==> src/rtl/dm_store_buffer.sv <==
// Word-store write buffer that sits in front of the single-port data memory.
// Stores queue in a FIFO and drain when no load needs the port; loads that hit a queued store are forwarded from it.
module dm_store_buffer #(
    parameter int DEPTH = 4
) (
    input  logic        clk,
    input  logic        reset,
    input  logic        st_valid,
    input  logic [13:2] st_addr,
    input  logic [31:0] st_data,
    input  logic [31:0] st_pc,
    input  logic        ld_valid,
    input  logic [13:2] ld_addr,
    input  logic [31:0] dm_rdata,
    output logic        dm_we,
    output logic [13:2] dm_addr,
    output logic [31:0] dm_data,
    output logic [31:0] dm_pc,
    output logic [31:0] ld_data,
    output logic        stall,
    output logic        empty
);

    localparam int AW = $clog2(DEPTH);
    localparam logic [AW:0] FULL_COUNT = (AW+1)'(DEPTH);

    logic [13:2] addr_mem [DEPTH];
    logic [31:0] data_mem [DEPTH];
    logic [31:0] pc_mem   [DEPTH];

    logic [AW-1:0] head_reg;
    logic [AW-1:0] tail_reg;
    logic [AW:0]   count_reg;
    logic [AW:0]   count_next;

    logic push;
    logic pop;

    assign stall = st_valid && (count_reg == FULL_COUNT);
    assign push  = st_valid && !stall;
    assign pop   = (count_reg != '0) && !ld_valid;
    assign empty = (count_reg == '0);

    // Port arbitration: a load owns the port, otherwise the head entry drains.
    assign dm_we   = pop;
    assign dm_addr = ld_valid ? ld_addr : (pop ? addr_mem[head_reg] : '0);
    assign dm_data = pop ? data_mem[head_reg] : '0;
    assign dm_pc   = pop ? pc_mem[head_reg] : '0;

    // Slot gi is the gi-th oldest occupied entry counting from head.
    logic [AW-1:0]    slot_idx [DEPTH];
    logic [DEPTH-1:0] hit;

    generate
        for (genvar gi = 0; gi < DEPTH; gi++) begin : g_match
            assign slot_idx[gi] = head_reg + AW'(gi);
            assign hit[gi]      = ((AW+1)'(gi) < count_reg) && (addr_mem[slot_idx[gi]] == ld_addr);
        end
    endgenerate

    logic        fwd_hit;
    logic [31:0] fwd_data;

    // Scanning oldest to youngest lets the youngest match overwrite older ones.
    always_comb begin
        fwd_hit  = 1'b0;
        fwd_data = '0;
        for (int i = 0; i < DEPTH; i++) begin
            if (hit[i]) begin
                fwd_hit  = 1'b1;
                fwd_data = data_mem[slot_idx[i]];
            end
        end
    end

    assign ld_data = (ld_valid && fwd_hit) ? fwd_data : dm_rdata;

    always_comb begin
        count_next = count_reg;
        case ({push, pop})
            2'b10:   count_next = count_reg + 1'b1;
            2'b01:   count_next = count_reg - 1'b1;
            default: count_next = count_reg;
        endcase
    end

    always_ff @(posedge clk) begin
        if (reset) begin
            head_reg  <= '0;
            tail_reg  <= '0;
            count_reg <= '0;
            for (int i = 0; i < DEPTH; i++) begin
                addr_mem[i] <= '0;
                data_mem[i] <= '0;
                pc_mem[i]   <= '0;
            end
        end else begin
            if (push) begin
                addr_mem[tail_reg] <= st_addr;
                data_mem[tail_reg] <= st_data;
                pc_mem[tail_reg]   <= st_pc;
                tail_reg           <= tail_reg + AW'(1);
            end
            if (pop) begin
                head_reg <= head_reg + AW'(1);
            end
            count_reg <= count_next;
        end
    end

endmodule
==> config.mk <==
export PLATFORM = ihp-sg13g2
export DESIGN_NAME = dm_store_buffer
export DESIGN_NICKNAME = d
export VERILOG_FILES = /design/src/rtl/dm_store_buffer.sv
export SDC_FILE = /design/constraint.sdc
export NUM_CORES = 1
export LEC_CHECK = 0
export BUFFER_PORTS_ARGS = -buffer_cell sg13g2_buf_2
export CORE_ASPECT_RATIO = 0.9
export CORE_UTILIZATION = 55
export DETAILED_ROUTE_END_ITERATION = 8
export PLACE_DENSITY = 0.76
export SLEW_MARGIN = 30
export SYNTH_ARGS = -nofsm -noshare
export SYNTH_HDL_FRONTEND = slang
export SYNTH_SLANG_ARGS = --single-unit
==> constraint.sdc <==
create_clock -name clk -period 3.6 [get_ports clk]
set_input_delay 0.18 -clock clk [delete_from_list [all_inputs] [get_ports clk]]
set_output_delay 0.18 -clock clk [all_outputs]
set_load 0.005 [all_outputs]
==> reports/metrics.yaml, run 1 <==
placement:
  placed_cell_area_um2: 41000
  dp_hpwl_um: 66200
  dpl.cell_count: 2763
  place.gp.congestion: 0.547
  portBuffers: 234
  pre_cts_slack_ns: 0.721
drt:
  vias_per_cell: 6.37
  via_count: 17944
  post-route-drc-count: 0
  drtIter0Drc: 1069
  wire_per_inst_um: 30.0
  drtPass1Iterations: 5
  wl_um: 84500
  antenna_left: 0
worst_setup_path:
  cp_num_cells: 14
  cp.required_ns: 3.42
  worst_path_dominant_cell_family: "buffers and inverters"
  slowest_delay_ns: 0.29
  timing_worst_setup_path_type: "reg -> out"
  crit_fanout: 8
  crit_buf_inv: 6
  cp_slowest_cell: "dfrbpq_1"
  critPathMostFrequentCell: "buf_1"
  worstSetupStartpointType: "flip-flop"
  arrival_ns: 3.10
  crit_path_cell_trace: "buf_2, buf_1, mux4_1, xnor2_1, nand4_1, nor4_2, and4_1, buf_1, buf_1, buf_1, a21oi_1, a22oi_1, a21o_1, buf_2"
  crit_path_end_kind: "output port"
  reg2reg_depth: 10
synth:
  synthDistinctLibCells: 35
  yosysSeqAreaShare_pct: 41.6
  synthTopCellsByArea: "dfrbpq_1 42%, mux4_1 12%, mux2_1 7.0%"
  synth_top_cell_by_area: "dfrbpq_1"
  yosys_warnings: 1
  netlist_area_um2: 36900
  synth_top_area_share_pct: 41.6
  syn_inst: 2181
  synth_seq_cells: 313
  avgSynthCellArea_um2: 16.9
sta:
  fin_skew_ns: 0.0122
  tns_ns: 0
  setup_viol: 0
  fanout_violations: 0
  fmax_mhz: 305
  rsz0062_at_grt: "no"
  hold_violations: 0
  slew_headroom_pct: 58.0
  drv_slew: 0
  tightest_slew_ns: 1.05
  timing.final.crit_share_pct: 91.0
  worst_slack_ns: 0.323
  layout_min_cycle_time_ns: 3.28
finish:
  layout_common_cells: "313 x dfrbpq_1, 313 x tiehi, 259 x buf_1"
  syn_to_final_growth_pct: 17.0
  fin_nets: 2939
  stdcell_area_um2: 43100
  drive_above_1_share_pct: 10.8
  fillers: 3229
  antenna_cells: 0
  largest_registers: "data_mem: 128 flops, pc_mem: 128 flops, addr_mem: 48 flops"
  stdcell_count: 2815
clock_network:
  cts_tree: "done"
  clockBufferDepth: 3
  cts.root.buffer_cell: "buf_8"
  numCtsBuffers: 49
  htree_levels: 3
  clkTransAtPathRegs_ns: 0.03
  clock_sinks: 313
  clk_latency_ns: 0.31
  cts-resized-gates: 0
pwr:
  p_int_mw: 7.98
  p_switching_mw: 1.98
  leakage_nw: 1670
  power.share.sequential_pct: 50.5
  p_clk_share_pct: 28.7
  ir_worst_vdd_mv: 5.15
  swShare_pct: 19.9
  combinationalPowerShare_pct: 20.8
  powerDensity_nw_per_um2: 231
floorplan:
  initial_core_util_pct: 55.9
  core_um2: 66000
  die_area_um2: 86400
  placementRows: 64
  fp.dieH_um: 281
  fp.dieW_um: 308
  ios: 235
  tapcell.inserted: 0
run_status:
  status: "complete, no violations"
min_path:
  hold_depth: 3
  hp-class: "in -> reg"
global_routing:
  antenna_found_initial: 0
  first_global_vias: 18001
  grt_usage_pct: 12.4
  grt_overflow_total: 0
  grt_pass1_wl_um: 129000
  grt_max_degree: 9
flow_run:
  cap_viol_max_count: 0
==> through the flow <==
stage	power, mW	hold slack (ns)	util [%]
5_1_grt	10.2	0.0104	65.4
3_3_place_gp	7.07	0.287	62.2
2_1_floorplan	6.71	0.276	-
4_1_cts	9.95	0.0133	65.4
3_5_place_dp	7.11	0.292	62.2
6_report	9.96	0.0502	65.4
==> cell usage after synthesis <==
cell,n
buf_8,12
tiehi,1
buf_16,5
and2_1,65
or4_1,4
nor3_1,39
inv_1,208
and3_2,1
nor4_2,3
mux2_1,142
buf_4,6
xnor2_1,48
mux4_1,120
inv_2,1
a22oi_1,231
buf_2,57
nand2b_1,157
and3_1,6
o21ai_1,188
nand3_1,35
nor4_1,4
nand2_1,194
a221oi_1,3
buf_1,158
xor2_1,6
nand4_1,8
or2_1,1
and4_1,2
nor2b_1,2
nand3b_1,1
dfrbpq_1,313
or3_1,1
nor2_1,84
a21o_1,33
a21oi_1,42
==> worst paths after layout <==
check	start	endpoint	slack (ns)
worst max-delay path	head_reg[0]$_SDFFE_PP0P_	ld_data[2]	0.32
worst min-delay path	st_data[5]	data_mem[0][5]$_SDFFCE_PN0P_	0.05
worst max register to register	count_reg[1]$_SDFFE_PP0P_	pc_mem[1][16]$_SDFFCE_PN0P_	1.28
worst min register to register	pc_mem[0][8]$_SDFFCE_PN0P_	pc_mem[0][8]$_SDFFCE_PN0P_	0.30
==> layer usage <==
metal / part of all wire (%) / wire, um / vias to the layer above / GRT usage, %
Metal1: - / - / 8898 / -
Metal2: 51 / 43200 / 8343 / 30.8
Metal3: 44 / 36800 / 692 / 19.6
Metal4: 5.2 / 4400 / 11 / 0.372
Metal5: 0.10 / 86 / - / 0
==> worst reg2reg max path: cells and delay by family (launching register included) <==
family | cells | stage delay (ns)
compound gates | 1 | 0.12
flops | 1 | 0.25
simple gates | 5 | 1.05
buf+inv | 4 | 0.78
==> layout make-up <==
cell class                      count  area, um^2  area share [%]
Clock inverter                      1        5.44          0.0126
Clock buffer                       50        2070            4.81
Timing Repair Buffer              509        4170            9.67
Tie cell                          313        2270            5.27
Inverter                          209        1140            2.64
Multi-Input combinational cell   1420       18100            42.0
Sequential cell                   313       15300            35.6
==> what timing repair did <==
| item | in CTS | in global routing |
|---|---|---|
| setup buffers | 0 | 0 |
| hold buffers | 1 | 0 |
| endpoints found under the hold margin | 1 | 0 |
| setup endpoints to repair | 0 | 0 |
==> kinds of logic after synthesis <==
family	synth area share [%]
DFF	41.6
AOI/OAI and AO/OA	13.7
and+or+nand+nor	13.9
xor gates and xnor gates	2.13
muxes	19.4
other	0.0197
buffers and inverters	9.23
==> power by group through the flow <==
| stage | clock (mW) | combinational (mW) | sequential (mW) |
|---|---|---|---|
| after global placement | 0 | 2.01 | 5.06 |
| final | 2.86 | 2.07 | 5.03 |
| after floorplan | 0 | 1.71 | 5.01 |
| after detailed placement | 0 | 2.04 | 5.06 |
| after global routing | 3.00 | 2.19 | 5.04 |
| after CTS | 2.88 | 2.05 | 5.03 |
(Power assumes the default switching activity.)
==> run 2: changes to the inputs <==
- CORE_ASPECT_RATIO: 0.9 -> not set
==> run 2 against run 1 <==
Effect of this change: global-route usage hardly changed; register-to-register slack gained 0.10 ns; routed wire length down 0.58%; power fell by 0.19%.
==> reports/metrics.yaml, run 2 (synthesis gave the netlist of run 1 again) <==
flow_run:
  cap_viol_max_count: 0
drt:
  via_count: 18045
  drtIter0Drc: 1473
  wl_metal2_um: 42800
  wl_metal3_um: 35700
  wl_metal4_um: 5420
  antenna_left: 0
  wire_per_inst_um: 30.0
  vias_per_cell: 6.44
  drtPass1Iterations: 5
  wl_um: 84000
  post-route-drc-count: 0
floorplan:
  fp.dieH_um: 294
  fp.dieW_um: 294
  placementRows: 68
  die_area_um2: 86400
  ios: 235
  initial_core_util_pct: 55.5
  core_um2: 66400
  tapcell.inserted: 0
placement:
  portBuffers: 234
  dp_hpwl_um: 66100
  place.gp.congestion: 0.518
run_status:
  status: "complete, no violations"
sta:
  fmax_mhz: 302
  slew_headroom_pct: 74.4
  drv_slew: 0
  tightest_slew_ns: 0.642
  hold_violations: 0
  setup_viol: 0
  rsz0062_at_grt: "no"
  timing.final.crit_share_pct: 91.9
  fin_skew_ns: 0.0104
  tns_ns: 0
  layout_min_cycle_time_ns: 3.31
  fanout_violations: 0
worst_setup_path:
  cp.required_ns: 3.42
  critPathMostFrequentCell: "buf_1"
  timing_worst_setup_path_type: "reg -> out"
  worst_path_dominant_cell_family: "simple AND/OR/NAND/NOR gates"
  rr_endpoint: "pc_mem[0][14]$_SDFFCE_PN0P_"
  cp_slowest_cell: "and4_1"
  startpoint: "head_reg[0]$_SDFFE_PP0P_"
  endpoint: "ld_data[3]"
  rr_startpoint: "count_reg[1]$_SDFFE_PP0P_"
  slowest_delay_ns: 0.31
  worstSetupStartpointType: "flip-flop"
  crit_fanout: 8
  r2r_slack_ns: 1.38
  cp_num_cells: 13
  crit_path_end_kind: "output port"
  arrival_ns: 3.13
  reg2reg_depth: 10
  crit_path_cell_trace: "buf_1, buf_1, mux4_1, xnor2_1, nand4_1, nor4_2, and4_1, or3_1, and3_2, buf_1, buf_1, a21o_1, buf_2"
  crit_buf_inv: 5
finish:
  fin_nets: 2928
  fin_util_pct: 64.8
  layout_common_cells: "313 x dfrbpq_1, 313 x tiehi, 259 x buf_1"
  largest_registers: "data_mem: 128 flops, pc_mem: 128 flops, addr_mem: 48 flops"
  antenna_cells: 0
  regArea_um2: 15300
  syn_to_final_growth_pct: 16.7
  drive_above_1_share_pct: 10.3
  fillers: 3255
  multi_input_area_um2: 18100
pwr:
  leakage_nw: 1710
  powerDensity_nw_per_um2: 231
  ir_worst_vdd_mv: 5.10
global_routing:
  grt_overflow_total: 0
  first_global_vias: 18003
  grt_usage_pct: 12.4
  grt_pass1_wl_um: 128000
  antenna_found_initial: 0
  grt_max_degree: 9
clock_network:
  clock_sinks: 313
  post-cts-setup-buffer-count: 0
  clockBufferDepth: 3
  cts.root.buffer_cell: "buf_8"
  numCtsBuffers: 49
  clk_latency_ns: 0.32
  clkTransAtPathRegs_ns: 0.03
  cts_tree: "done"
  cts-resized-gates: 0
  htree_levels: 3
min_path:
  hp-class: "in -> reg"
-- run 2: worst min-delay path by stage --
| stage | cells after the start | slack [ns] | startpoint | to |
|---|---|---|---|---|
| floorplan | 2 | 0.28 | st_addr[2] | addr_mem[0][0]$_SDFFCE_PN0P_ |
| global placement | 2 | 0.29 | pc_mem[0][10]$_SDFFCE_PN0P_ | pc_mem[0][10]$_SDFFCE_PN0P_ |
| detailed placement | 2 | 0.29 | pc_mem[0][5]$_SDFFCE_PN0P_ | pc_mem[0][5]$_SDFFCE_PN0P_ |
| global route | 3 | 0.0002 | st_addr[2] | addr_mem[2][0]$_SDFFCE_PN0P_ |
| finish | 3 | 0.05 | st_pc[31] | pc_mem[2][31]$_SDFFCE_PN0P_ |
| CTS | 3 | 0.008 | st_data[25] | data_mem[0][25]$_SDFFCE_PN0P_ |
-- run 2: per-layer routing --
layer	vias to the layer above	track usage (%)	share of wire [%]
Metal1	8879	-	-
Metal2	8403	31.4	51
Metal3	755	18.8	43
Metal4	8	0.867	6.5
Metal5	-	0	0.033
-- run 2: tightest hold or removal path, cell delays in order --
cell and delay (ns):
buf_2 0.07, nand2_1 0.04, o21ai_1 0.04
-- run 2: cell type report --
type / instances / share of cell area [%]
multi-input cells: 1420 / 42.1
flip-flops and latches: 313 / 35.6
repair buffers: 498 / 9.48
tie cells: 313 / 5.28
clock buffers: 50 / 4.82
inverters: 209 / 2.65
clock inverters: 1 / 0.0127
-- run 2: where the power goes --
group | internal, mW | switching [mW]
Combinational | 1.22 | 0.840
Sequential | 4.92 | 0.106
Clock | 1.83 | 1.02
Total | 7.97 | 1.97
-- run 2: per-stage QoR --
stage | setup slack (ns) | hold WS [ns] | power, mW | instance area, um^2 | instances
final | 0.291 | 0.0488 | 9.94 | 43000 | 2804
after global routing | 0.0612 | 0.000202 | 10.2 | 43000 | 2804
after CTS | 0.315 | 0.00826 | 9.93 | 43000 | 2800
after detailed placement | 0.683 | 0.292 | 7.09 | 40900 | 2749
after global placement | 0.795 | 0.288 | 7.05 | 40900 | 2749
after floorplan | 1.66 | 0.276 | 6.71 | 39100 | 2493
-- run 2: what timing repair did --
item	CTS	global route
setup endpoints to repair	0	0
hold endpoints to repair	0	5
hold buffers	0	4
==> run 3: changes to the inputs <==
- HOLD_SLACK_MARGIN: not set -> 0.06
==> run 3 against run 2 <==
Effect of this change: combinational power is 2% higher; critical endpoint is now ld_data[5]; cell count is 2.6% higher; worst hold slack better by 0.047 ns; non-clock buffer count is 72 higher.
==> reports/metrics.yaml, run 3 (synthesis gave the netlist of run 1 again) <==
clock_network:
  cts_tree: "done"
  clock_sinks: 313
  clkTransAtPathRegs_ns: 0.03
  cts.root.buffer_cell: "buf_8"
  cts-resized-gates: 0
  clk_latency_ns: 0.32
  cts-hold-fix-buffers: 76
  post-cts-setup-buffer-count: 0
  clockBufferDepth: 3
  numCtsBuffers: 49
  htree_levels: 3
placement:
  portBuffers: 234
  dp_hpwl_um: 66100
  dpl.cell_count: 2749
  pre_cts_slack_ns: 0.683
  place.gp.congestion: 0.518
min_path:
  min_from: "st_data[30]"
  hp-class: "in -> reg"
  hold_depth: 3
worst_setup_path:
  cp_slowest_cell: "and4_1"
  slowest_delay_ns: 0.31
  cp_num_cells: 13
  cp.required_ns: 3.42
  rr_startpoint: "count_reg[1]$_SDFFE_PP0P_"
  crit_path_cell_trace: "buf_1, buf_1, mux4_1, xnor2_1, nand4_1, nor4_2, and4_1, or3_1, and3_2, buf_1, buf_1, a21o_1, buf_2"
  reg2reg_depth: 10
  worstSetupStartpointType: "flip-flop"
  crit_fanout: 8
  timing_worst_setup_path_type: "reg -> out"
  worst_path_dominant_cell_family: "simple AND/OR/NAND/NOR gates"
  crit_buf_inv: 5
  critPathMostFrequentCell: "buf_1"
  startpoint: "head_reg[0]$_SDFFE_PP0P_"
  crit_path_end_kind: "output port"
  arrival_ns: 3.12
finish:
  layout_common_cells: "313 x dfrbpq_1, 313 x tiehi, 259 x buf_1"
  largest_registers: "data_mem: 128 flops, pc_mem: 128 flops, addr_mem: 48 flops"
  antenna_cells: 0
  syn_to_final_growth_pct: 19.9
  fin_nets: 3000
  fillers: 3153
  stdcell_count: 2876
  drive_above_1_share_pct: 10.1
pwr:
  leakage_nw: 1660
  power_mw: 10.0
  powerDensity_nw_per_um2: 226
  ir_worst_vdd_mv: 5.11
flow_run:
  cap_viol_max_count: 0
sta:
  hold_violations: 0
  drv_slew: 0
  hold_slack_ns: 0.0953
  fanout_violations: 0
  layout_min_cycle_time_ns: 3.30
  worst_slack_ns: 0.295
  tns_ns: 0
  fin_skew_ns: 0.0133
  timing.final.crit_share_pct: 91.8
  setup_viol: 0
  tightest_slew_ns: 0.624
  rsz0062_at_grt: "no"
  fmax_mhz: 303
  slew_headroom_pct: 75.1
floorplan:
  tapcell.inserted: 0
  placementRows: 68
  initial_core_util_pct: 55.5
  die_area_um2: 86400
  core_um2: 66400
  ios: 235
  fp.dieH_um: 294
  fp.dieW_um: 294
global_routing:
  antenna_found_initial: 0
  grt_max_degree: 9
  grt_pass1_wl_um: 130000
  grt_usage_pct: 12.6
  grt_overflow_total: 0
  first_global_vias: 18358
drt:
  wire_per_inst_um: 29.6
  vias_per_cell: 6.38
  via_count: 18357
  wl_um: 85000
  drtPass1Iterations: 5
  drtIter0Drc: 1408
  post-route-drc-count: 0
  antenna_left: 0
run_status:
  status: "complete, no violations"
[run 3: cell types whose count changed in the layout (fill, tap and decap cells not counted)]
cell	before	now
dlygate4sd3_1	4	76
[run 3: tightest hold or removal path: stages]
cell     delay [ns]
buf_2          0.09
nand2_1        0.04
o21ai_1        0.05
[run 3: layout make-up]
type	instances	area (um^2)	area share (%)
clock inverters	1	5.44	0.0123
repair buffers	570	5250	11.9
multi-input cells	1420	18100	41.0
flip-flops and latches	313	15300	34.7
tie cells	313	2270	5.14
clock buffers	50	2070	4.69
inverters	209	1140	2.58
[run 3: stage by stage]
stage | instance area (um^2) | utilization, %
4_1_cts | 44200 | 66.6
3_3_place_gp | 40900 | 61.6
3_5_place_dp | 40900 | 61.6
5_1_grt | 44200 | 66.6
2_1_floorplan | 39100 | -
6_report | 44200 | 66.6
[run 3: final timing paths]
| kind | endpoint | slack (ns) |
|---|---|---|
| min reg2reg | pc_mem[0][12]$_SDFFCE_PN0P_ | 0.30 |
| min | data_mem[2][30]$_SDFFCE_PN0P_ | 0.1 |
| max reg2reg | pc_mem[0][14]$_SDFFCE_PN0P_ | 1.38 |
| max | ld_data[5] | 0.30 |
[run 3: power breakdown]
part	total (mW)	internal, mW	switching, mW
registers	5.03	4.92	0.107
logic	2.11	1.26	0.854
clock network	2.86	1.83	1.03
total	10.0	8.01	1.99
[run 3: metal layers]
metal | wire, um | share of wire, % | GRT usage, %
Metal5 | 47 | 0.055 | 0
Metal3 | 35900 | 42 | 18.9
Metal4 | 4940 | 5.8 | 0.867
Metal2 | 44200 | 52 | 32.0
